File: config.mk
export PLATFORM = ihp-sg13g2
export DESIGN_NAME = kws_uart_rx_stream_flat
export DESIGN_NICKNAME = d
export VERILOG_FILES = /design/src/rtl/kws_uart_rx_stream_if.sv /design/src/rtl/kws_uart_rx_stream.sv /design/src/flat_wrapper.sv
export SDC_FILE = /design/constraint.sdc
export NUM_CORES = 1
export LEC_CHECK = 0
export ABC_AREA = 0
export BUFFER_PORTS_ARGS = -buffer_cell sg13g2_buf_4
export CORE_ASPECT_RATIO = 1.75
export CORE_UTILIZATION = 48
export DETAILED_ROUTE_END_ITERATION = 6
export GPL_ROUTABILITY_DRIVEN = 0
export MAX_ROUTING_LAYER = Metal4
export PLACE_DENSITY_LB_ADDON = 0.1
export SKIP_CTS_REPAIR_TIMING = 1
export SLEW_MARGIN = 20
export SYNTH_ARGS = -nofsm -noshare
export SYNTH_HDL_FRONTEND = slang
export SYNTH_SLANG_ARGS = --single-unit
File: constraint.sdc
create_clock -name sys_clock -period 1.6 [get_ports sys_clock]
set_input_delay 0.24 -clock sys_clock [delete_from_list [all_inputs] [get_ports sys_clock]]
set_output_delay 0.24 -clock sys_clock [all_outputs]
set_load 0.005 [all_outputs]
File: src/rtl/kws_uart_rx_stream_if.sv
// ============================================================================
// kws_uart_rx_stream_if : AXI4-Stream byte channel (tdata/tvalid/tready)
// Revision: 1.0
// ============================================================================
`default_nettype none

interface kws_uart_rx_stream_if;
  logic [7:0] tdata;
  logic       tvalid;
  logic       tready;

  modport master (output tdata, output tvalid, input tready);
  modport slave  (input tdata, input tvalid, output tready);
endinterface

`default_nettype wire

File: src/rtl/kws_uart_rx_stream.sv
// ============================================================================
// kws_uart_rx_stream : UART 8N1 receiver + FWFT byte FIFO -> AXI4-Stream.
// Optional macro UART_RX_PARITY_EN selects 8E1 frames with parity checking.
// Revision: 1.0
// ============================================================================
`default_nettype none

module kws_uart_rx_stream #(
  parameter int CLK_FREQ_HZ = 100_000_000,
  parameter int BAUD        = 115_200,
  parameter int OVERSAMPLE  = 16,
  parameter int FIFO_DEPTH  = 16
) (
  input  wire logic                          sys_clock,
  input  wire logic                          reset,
  input  wire logic                          usb_uart_rxd,
  kws_uart_rx_stream_if.master               m_axis,
  output logic                               frame_err,
  output logic                               overrun,
  output logic                               parity_err,
  output logic [$clog2(FIFO_DEPTH):0]        fifo_level
);

  localparam int C_DIV   = (CLK_FREQ_HZ + (BAUD * OVERSAMPLE) / 2) / (BAUD * OVERSAMPLE);
  localparam int C_DIV_W = $clog2(C_DIV);
  localparam int C_OS_W  = $clog2(OVERSAMPLE);
  localparam int C_PTR_W = $clog2(FIFO_DEPTH);
  localparam int C_LVL_W = C_PTR_W + 1;

  typedef enum logic [2:0] {
    ST_IDLE    = 3'd0,
    ST_START   = 3'd1,
    ST_DATA    = 3'd2,
    ST_PARITY  = 3'd3,
    ST_STOP    = 3'd4,
    ST_WAIT_HI = 3'd5
  } state_t;

  state_t               r_state;
  state_t               w_state_nxt;
  logic                 r_rx_meta;
  logic                 r_rx_s;
  logic [C_DIV_W-1:0]   r_div_cnt;
  logic [C_OS_W-1:0]    r_tick_cnt;
  logic [2:0]           r_bit_idx;
  logic [7:0]           r_shift;
  logic                 r_push;
  logic                 r_frame_err;
  logic                 w_tick;
  logic                 w_half;
  logic                 w_full;
  logic                 w_cnt_wrap;
  logic                 w_start_entry;
  logic                 w_push;
  logic                 w_frame_err;
  logic                 w_par_bad;

  assign w_tick     = (r_div_cnt == C_DIV_W'(C_DIV - 1));
  assign w_half     = w_tick && (r_tick_cnt == C_OS_W'(OVERSAMPLE / 2 - 1));
  assign w_full     = w_tick && (r_tick_cnt == C_OS_W'(OVERSAMPLE - 1));
  // START only waits half a bit; every other state counts whole bits.
  assign w_cnt_wrap = (r_state == ST_START) ? w_half : w_full;

`ifdef UART_RX_PARITY_EN
  logic r_par_bad;
  logic r_parity_err;
  logic w_parity_err;

  always_ff @(posedge sys_clock or negedge reset) begin
    if (!reset) begin
      r_par_bad    <= 1'b0;
      r_parity_err <= 1'b0;
    end else begin
      r_parity_err <= w_parity_err;
      if (w_start_entry)
        r_par_bad <= 1'b0;
      else if (w_parity_err)
        r_par_bad <= 1'b1;
    end
  end

  assign w_par_bad  = r_par_bad;
  assign parity_err = r_parity_err;
`else
  assign w_par_bad  = 1'b0;
  assign parity_err = 1'b0;
`endif

  always_comb begin
    w_state_nxt   = r_state;
    w_start_entry = 1'b0;
    w_push        = 1'b0;
    w_frame_err   = 1'b0;
`ifdef UART_RX_PARITY_EN
    w_parity_err  = 1'b0;
`endif
    case (r_state)
      ST_IDLE: begin
        if (!r_rx_s) begin
          w_state_nxt   = ST_START;
          w_start_entry = 1'b1;
        end
      end
      ST_START: begin
        if (w_half)
          w_state_nxt = r_rx_s ? ST_IDLE : ST_DATA;
      end
      ST_DATA: begin
        if (w_full && (r_bit_idx == 3'd7)) begin
`ifdef UART_RX_PARITY_EN
          w_state_nxt = ST_PARITY;
`else
          w_state_nxt = ST_STOP;
`endif
        end
      end
`ifdef UART_RX_PARITY_EN
      ST_PARITY: begin
        if (w_full) begin
          w_parity_err = (^r_shift) ^ r_rx_s;
          w_state_nxt  = ST_STOP;
        end
      end
`endif
      ST_STOP: begin
        if (w_full) begin
          if (r_rx_s) begin
            w_push      = !w_par_bad;
            w_state_nxt = ST_IDLE;
          end else begin
            // a parity failure already reported this frame
            w_frame_err = !w_par_bad;
            w_state_nxt = ST_WAIT_HI;
          end
        end
      end
      ST_WAIT_HI: begin
        if (r_rx_s)
          w_state_nxt = ST_IDLE;
      end
      default: w_state_nxt = ST_IDLE;
    endcase
  end

  always_ff @(posedge sys_clock or negedge reset) begin
    if (!reset) begin
      r_rx_meta   <= 1'b1;
      r_rx_s      <= 1'b1;
      r_state     <= ST_IDLE;
      r_div_cnt   <= '0;
      r_tick_cnt  <= '0;
      r_bit_idx   <= '0;
      r_shift     <= '0;
      r_push      <= 1'b0;
      r_frame_err <= 1'b0;
    end else begin
      r_rx_meta   <= usb_uart_rxd;
      r_rx_s      <= r_rx_meta;
      r_state     <= w_state_nxt;
      r_push      <= w_push;
      r_frame_err <= w_frame_err;
      if (w_start_entry) begin
        r_div_cnt  <= '0;
        r_tick_cnt <= '0;
        r_bit_idx  <= '0;
      end else begin
        r_div_cnt <= w_tick ? '0 : r_div_cnt + C_DIV_W'(1);
        if (w_tick)
          r_tick_cnt <= w_cnt_wrap ? '0 : r_tick_cnt + C_OS_W'(1);
      end
      if ((r_state == ST_DATA) && w_full) begin
        r_shift[r_bit_idx] <= r_rx_s;
        r_bit_idx          <= r_bit_idx + 3'd1;
      end
    end
  end

  logic [7:0]         r_mem [FIFO_DEPTH];
  logic [C_PTR_W-1:0] r_wr_ptr;
  logic [C_PTR_W-1:0] r_rd_ptr;
  logic [C_LVL_W-1:0] r_level;
  logic [7:0]         r_tdata;
  logic               r_tvalid;
  logic               r_overrun;
  logic               w_pop;
  logic               w_is_full;
  logic               w_wr;
  logic [C_LVL_W-1:0] w_remain;

  assign w_pop     = r_tvalid && m_axis.tready;
  assign w_is_full = (r_level == C_LVL_W'(FIFO_DEPTH));
  assign w_wr      = r_push && (!w_is_full || w_pop);
  // entries present before this edge's push; a fresh push becomes visible a cycle later
  assign w_remain  = r_level - C_LVL_W'(w_pop);

  always_ff @(posedge sys_clock) begin
    if (w_wr)
      r_mem[r_wr_ptr] <= r_shift;
  end

  always_ff @(posedge sys_clock or negedge reset) begin
    if (!reset) begin
      r_wr_ptr  <= '0;
      r_rd_ptr  <= '0;
      r_level   <= '0;
      r_tdata   <= '0;
      r_tvalid  <= 1'b0;
      r_overrun <= 1'b0;
    end else begin
      r_overrun <= r_push && w_is_full && !w_pop;
      r_level   <= r_level + C_LVL_W'(w_wr) - C_LVL_W'(w_pop);
      r_tvalid  <= (w_remain != '0);
      if (w_wr)
        r_wr_ptr <= r_wr_ptr + C_PTR_W'(1);
      if (w_pop)
        r_rd_ptr <= r_rd_ptr + C_PTR_W'(1);
      if (w_remain != '0)
        r_tdata <= r_mem[r_rd_ptr + C_PTR_W'(w_pop)];
    end
  end

  assign m_axis.tdata  = r_tdata;
  assign m_axis.tvalid = r_tvalid;
  assign frame_err     = r_frame_err;
  assign overrun       = r_overrun;
  assign fifo_level    = r_level;

endmodule

`default_nettype wire

File: src/flat_wrapper.sv
// flat-port wrapper written by rule: the top's interface ports become plain ports
module kws_uart_rx_stream_flat 
#(
  parameter int CLK_FREQ_HZ = 100_000_000,
  parameter int BAUD        = 115_200,
  parameter int OVERSAMPLE  = 16,
  parameter int FIFO_DEPTH  = 16
)
  (sys_clock, reset, usb_uart_rxd, frame_err, overrun, parity_err, fifo_level, m_axis_tdata, m_axis_tvalid, m_axis_tready);
  kws_uart_rx_stream_if m_axis_i ();
  input  wire logic sys_clock;
  input  wire logic reset;
  input  wire logic usb_uart_rxd;
  output logic frame_err;
  output logic overrun;
  output logic parity_err;
  output logic [$clog2(FIFO_DEPTH):0] fifo_level;
  output wire logic [$bits(m_axis_i.tdata)-1:0] m_axis_tdata;
  output wire logic [$bits(m_axis_i.tvalid)-1:0] m_axis_tvalid;
  input wire logic [$bits(m_axis_i.tready)-1:0] m_axis_tready;
  assign m_axis_tdata = m_axis_i.tdata;
  assign m_axis_tvalid = m_axis_i.tvalid;
  assign m_axis_i.tready = m_axis_tready;
  kws_uart_rx_stream #(.CLK_FREQ_HZ(CLK_FREQ_HZ), .BAUD(BAUD), .OVERSAMPLE(OVERSAMPLE), .FIFO_DEPTH(FIFO_DEPTH)) u_core (.sys_clock(sys_clock), .reset(reset), .usb_uart_rxd(usb_uart_rxd), .m_axis(m_axis_i), .frame_err(frame_err), .overrun(overrun), .parity_err(parity_err), .fifo_level(fifo_level));
endmodule
==> metrics.txt, run 1 <==
outcome=finished with violations; violated checks=max-fanout violations; dpl ws=between 15 and 20 ps; Worst Hold Class=primary input to asynchronous set/reset pin; P per Cell Area=approximately 580 nW/um^2; Core Box Area=approximately 33000 um^2; Metal4 wire len=742 um; WL/cell=a little over 30 um; synthesis-to-finish area growth=16.41%; I/O pins=21; fill count=1667; Die Span Y=approximately 280 um; crit start category=register; Static Leakage=approximately 1000 nW; clock slew at reported path FFs=around 30 ps; slew margin rel.=a little over four fifths; share of layout cells above drive strength 1=roughly 11%; # diodes=0; CP arrival=1740 ps; DR vias=5871; most frequent cells in the layout=179 x dfrbpq_1, 169 x mux2_1, 128 x tiehi; Worst EP required=1850 ps; crit path time final=about 1500 ps; Max clock buf depth=3; worst path cell trace=and2_2, xnor2_1, buf_8, buf_4, mux4_1, a22oi_1, nand3_1; Final Hold Fails=0; initial antenna violation count=0; DR DRC count=0; CTS Sinks=179; top routing layer in use=Metal4; GRT Overall Usage=11.38%; Slowest-stage cell, CP=mux4_1; Post-Route Utilization=about 57%; WL Metal3=between 10000 and 15000 um; Setup Viol. Count Final=0; DIE WIDTH=173.9 um; synthesized area=~16000 um^2; Crit Path Max Fanout=8; Metal2 wire length=around 17000 um; vias in the first global route=roughly 6000; maxcap violations=0; tap cells=0; post-route worst setup slack=approximately 110 ps; H-tree depth=5; Synthesis Warnings=1; Final Cycle Share=approximately 93%; crit-path leading delay family=buffers and inverters; setup_tns=0 ps; Highest Clock Rate=a little under 700 MHz; DPL Wire Length=21620 um; Port Buffers=19; Synth Instances=between 700 and 800; pins over their fanout limit=1; WL final=between 20000 and 30000 um; via-per-instance ratio=approximately 6.3; Starting DRT DRC Count=298; nets=between 900 and 1000; RSZ-0062 raised after global routing=no; drt first pass iters=4; sequential share of the synthesized area=between 50% and 60%; WP buf/inv=2; largest net degree at the start of global routing=17; max-slew violations=0; worst skew pair latency=between 300 and 400 ps; Worst VDD drop=8.189 mV; Starting Density=between 40% and 50%; r2r setup slk=between 100 and 150 ps; Clock Skew=approximately 10 ps; Critical Path End Type=register; Avg Cell Area, Syn=between 20 and 25 um^2; Routed Antenna Nets=0; worst-margin pin slew=~380 ps; CP max stage delay=approximately 300 ps; Synth Register Bits=179; CTS Root Cell=buf_8; cts bufs inserted=between 40 and 50; WS Path Type=register to register; first-pass GRT wire length=44480 um; prevailing post-synth register cell=dfrbpq_1; CTS tree=built; Unique masters post-synth=35; total grt overflow=0; commonest non-fill, non-tap cell in the layout=dfrbpq_1; Row Count=63; DIE AREA=~48000 um^2
==> report_power, final <==
group	total, W	switching, W	internal, W
registers	0.00621	0.0000538	0.00616
logic	0.000206	0.000122	0.0000844
clock network	0.00443	0.00144	0.00299
total	0.0109	0.00162	0.00923
==> worst paths after layout <==
path	from	endpoint	cells past startpoint
setup / recovery	u_core.m_axis.tvalid$_DFF_PN0_	u_core.m_axis.tdata[1]$_DFFE_PN0P_	7
hold / removal	reset	u_core.r_div_cnt[0]$_DFF_PN0_	1
setup reg to reg	u_core.m_axis.tvalid$_DFF_PN0_	u_core.m_axis.tdata[1]$_DFFE_PN0P_	7
hold reg to reg	u_core.r_rx_meta$_DFF_PN1_	u_core.r_rx_s$_DFF_PN1_	0
max in group asynchronous	reset	u_core.r_bit_idx[1]$_DFFE_PN0P_	3
min in group sys_clock	u_core.r_rx_meta$_DFF_PN1_	u_core.r_rx_s$_DFF_PN1_	0
==> worst reg2reg max path: stages (launching register included) <==
cell      delay [ps]
dfrbpq_1         250
and2_2           180
xnor2_1          130
buf_8            130
buf_4            180
mux4_1           300
a22oi_1           90
nand3_1          100
==> stage by stage <==
step	cell area, um^2	cells	total power (W)	hold slack [ps]
floorplan	17120	842	0.006433	183.6
global placement	17260	866	0.006456	189.7
detailed placement	17260	866	0.006467	190.7
CTS	18840	928	0.01091	-48.35
global route	18860	929	0.01115	46.28
finish	18860	929	0.01085	74.82
==> area by class of cell <==
| type | instances | area (um^2) | area share [%] |
|---|---|---|---|
| clock inverters | 13 | 70.76 | 0.3753 |
| tie cells | 129 | 936.2 | 4.965 |
| multi-input cells | 444 | 6463 | 34.28 |
| inverters | 14 | 76.20 | 0.4042 |
| repair buffers | 101 | 1036 | 5.495 |
| clock buffers | 49 | 1504 | 7.977 |
| flip-flops and latches | 179 | 8769 | 46.51 |
==> routing by layer <==
layer / track usage, % / up-vias
Metal1: - / 2992
Metal2: 23.09 / 2757
Metal3: 10.91 / 122
Metal4: 0.2902 / 0
Metal5: - / -
==> sequential cells by signal (all words and copies together) (netlist names), 4 cells and up <==
signal and cells:
u_core.m_axis.tdata 8, u_core.fifo_level 5, u_core.r_tick_cnt 4, u_core.r_mem 128, u_core.r_shift 8, u_core.r_wr_ptr 4
u_core.r_div_cnt 6, u_core.r_rd_ptr 4
==> synth_stat cells (8+ instances only) <==
cell type	n	area share, %
xor2_1	9	0.81
xnor2_1	10	0.90
nand3_1	17	0.95
and2_1	15	0.84
buf_4	23	2.1
nor2_1	50	2.2
nand2_1	23	1.0
buf_8	8	1.2
a22oi_1	8	0.54
a21oi_1	9	0.50
nand4_1	16	1.1
a221oi_1	10	0.90
mux2_1	169	19
inv_1	14	0.47
nand2b_1	14	0.78
mux4_1	23	5.4
o21ai_1	24	1.3
buf_1	30	1.3
buf_2	15	0.84
dfrbpq_1	179	54
==> logic make-up after synthesis <==
group / count (synthesis) / share of synthesized area (%)
AO/OA/AOI/OAI: 58 / 3.840
AND/OR/NAND/NOR: 175 / 10.00
buffers and inverters: 90 / 5.881
multiplexers: 192 / 24.34
flip-flops: 179 / 54.14
other: 2 / 0.08962
XOR/XNOR: 19 / 1.703
Note: power is estimated with default switching activity, not from simulation.
==> inputs of run 2 (changes only) <==
--- a/config.mk
+++ b/config.mk
@@ -8,7 +8,7 @@
 export ABC_AREA = 0
 export BUFFER_PORTS_ARGS = -buffer_cell sg13g2_buf_4
 export CORE_ASPECT_RATIO = 1.75
-export CORE_UTILIZATION = 48
+export CORE_UTILIZATION = 25
 export DETAILED_ROUTE_END_ITERATION = 6
 export GPL_ROUTABILITY_DRIVEN = 0
 export MAX_ROUTING_LAYER = Metal4
==> run 2 against run 1 <==
The run still ends with max-fanout violations unresolved. Clock-buffer cell count unchanged. Clock skew increased by 8.6 ps. Non-clock buffer count increased by 10. Total power increased by 17%. Sequential power about the same. Wire length increased by 22%. Maximum frequency increased by 5.9%. First-iteration DRC count decreased by 3.7%. Register-to-register slack improved by 80 ps. Clock power increased by 40%. Global-route usage decreased by 3.5 points. Utilization decreased by 26 points. Critical path type unchanged. Critical endpoint is now u_core.m_axis.tdata[6]$_DFFE_PN0P_. Largest cell class unchanged.
==> metrics.txt, run 2 (same netlist as run 1, synthesis figures left out) <==
fill count=roughly 4200; r2r setup slk=just under 200 ps; WS Path Type=register to register; Clock Skew=between 15 and 20 ps; DIE AREA=between 80000 and 90000 um^2; Static Leakage=~2900 nW; Hold Path Origin=usb_uart_rxd; Starting DRT DRC Count=around 290; Worst Hold Class=primary input to register; Highest Clock Rate=around 710 MHz; pins over their fanout limit=1; Post-Route Utilization=approximately 31%; WL/cell=roughly 37 um; Setup Viol. Count Final=0; crit path time final=between 1000 and 1500 ps; number of cells traversed by the worst hold path=2; worst path cell trace=or4_1, a21oi_1, inv_1, and3_2, a221oi_1, o21ai_1; P per Cell Area=about 640 nW/um^2; Final Hold Fails=0; DIE WIDTH=227.4 um; Max clock buf depth=3; vias in the first global route=between 6000 and 7000; RSZ-0062 raised after global routing=no; WP buf/inv=1; max-slew violations=0; WL final=roughly 35000 um; violated checks=max-fanout violations; outcome=finished with violations; RR Endpoint=u_core.m_axis.tdata[6]$_DFFE_PN0P_; GRT Overall Usage=a little under 8%; Reg2Reg Launch Point=u_core.fifo_level[2]$_DFF_PN0_; commonest non-fill, non-tap cell in the layout=dfrbpq_1; CTS Root Cell=buf_16; share of layout cells above drive strength 1=roughly 12%; Placed Area=17460 um^2; maxcap violations=0; CP max stage delay=roughly 300 ps; DPL Wire Length=26870 um; largest net degree at the start of global routing=17; Worst EP required=~1800 ps; total grt overflow=0; DR vias=around 5700; crit start category=register; DR DRC count=0; drt first pass iters=4; Worst VDD drop=between 8 and 9 mV; CTS tree=built; worst skew pair latency=310 ps; R2R depth=6; max reg flops=128; I/O pins=21; nets=932; worst min-delay path endpoint=u_core.r_rx_meta$_DFF_PN1_; clock slew at reported path FFs=roughly 20 ps; Largest Register=u_core.r_mem; most frequent cells in the layout=178 x dfrbpq_1, 169 x mux2_1, 128 x tiehi; via-per-instance ratio=6.089; Crit Path Max Fanout=8; Starting Density=between 20% and 30%; Port Buffers=19; H-tree depth=5; first-pass GRT wire length=approximately 51000 um; # diodes=0; slew margin rel.=85.24%; initial antenna violation count=0; Final Cycle Share=just under 90%; Die Span Y=~370 um; tap cells=0; Row Count=between 80 and 90; Core Box Area=63870 um^2; crit-path leading delay family=compound AO/OA/AOI/OAI gates; synthesis-to-finish area growth=22.20%; design area=19790 um^2; Critical Path End Type=register; cts bufs inserted=49; CTS Sinks=between 150 and 200; Routed Antenna Nets=0; worst-margin pin slew=~370 ps; Slowest-stage cell, CP=a21oi_1; CP arrival=approximately 1600 ps
## run 2: cell count changes in the layout (fill, tap and decap cells not counted), moves of 5 or more
cell    previous run  this run
buf_16            16        50
buf_8             36        12
buf_1             52        58
buf_4             30        25
## run 2: layer usage
metal	up-vias	GRT usage, %	wire length, um	share of wire (%)
Metal1	3015	-	-	-
Metal2	2620	16.02	21290	61
Metal3	83	7.635	12930	37
Metal4	0	0	838	2.4
Metal5	-	-	0	0
## run 2: worst max path at each step
stage	start	endpoint	cells past startpoint
2_1_floorplan	m_axis_tready	u_core.m_axis.tdata[4]$_DFFE_PN0P_	9
3_3_place_gp	m_axis_tready	u_core.r_mem[1][7]$_DFFE_PP_	7
3_5_place_dp	m_axis_tready	u_core.r_mem[5][6]$_DFFE_PP_	7
4_1_cts	u_core.r_push$_DFF_PN0_	u_core.r_mem[5][6]$_DFFE_PP_	5
5_1_grt	u_core.r_rd_ptr[2]$_DFFE_PN0P_	u_core.m_axis.tdata[4]$_DFFE_PN0P_	8
6_report	u_core.fifo_level[2]$_DFF_PN0_	u_core.m_axis.tdata[6]$_DFFE_PN0P_	6
## run 2: per-stage QoR
step	setup WS [ps]	setup TNS (ps)	total power (W)	hold slack, ps	cells
2_1_floorplan	278.3	0	0.006433	183.6	842
3_3_place_gp	-11.24	-111.7	0.006469	184.8	874
3_5_place_dp	-28.16	-194.6	0.006469	186.6	874
4_1_cts	16.42	0	0.01274	27.59	936
5_1_grt	14.73	0	0.01299	33.62	939
6_report	196.0	0	0.01264	68.63	939
## run 2: final cells by class
class,instances,area (um^2),share of cell area (%)
clock inverter,13,70.76,0.3575
timing repair buffer,111,1248,6.307
multi-input combinational,444,6468,32.68
tie,129,936.2,4.730
inverter,14,76.20,0.3850
sequential,179,8771,44.31
clock buffer,49,2223,11.23
## run 2: power by group
part / total, W / internal (W) / switching [W]
clock: 0.00622 / 0.00446 / 0.00175
combinational: 0.000208 / 0.0000832 / 0.000125
sequential: 0.00622 / 0.00617 / 0.0000505
total: 0.0126 / 0.0107 / 0.00193
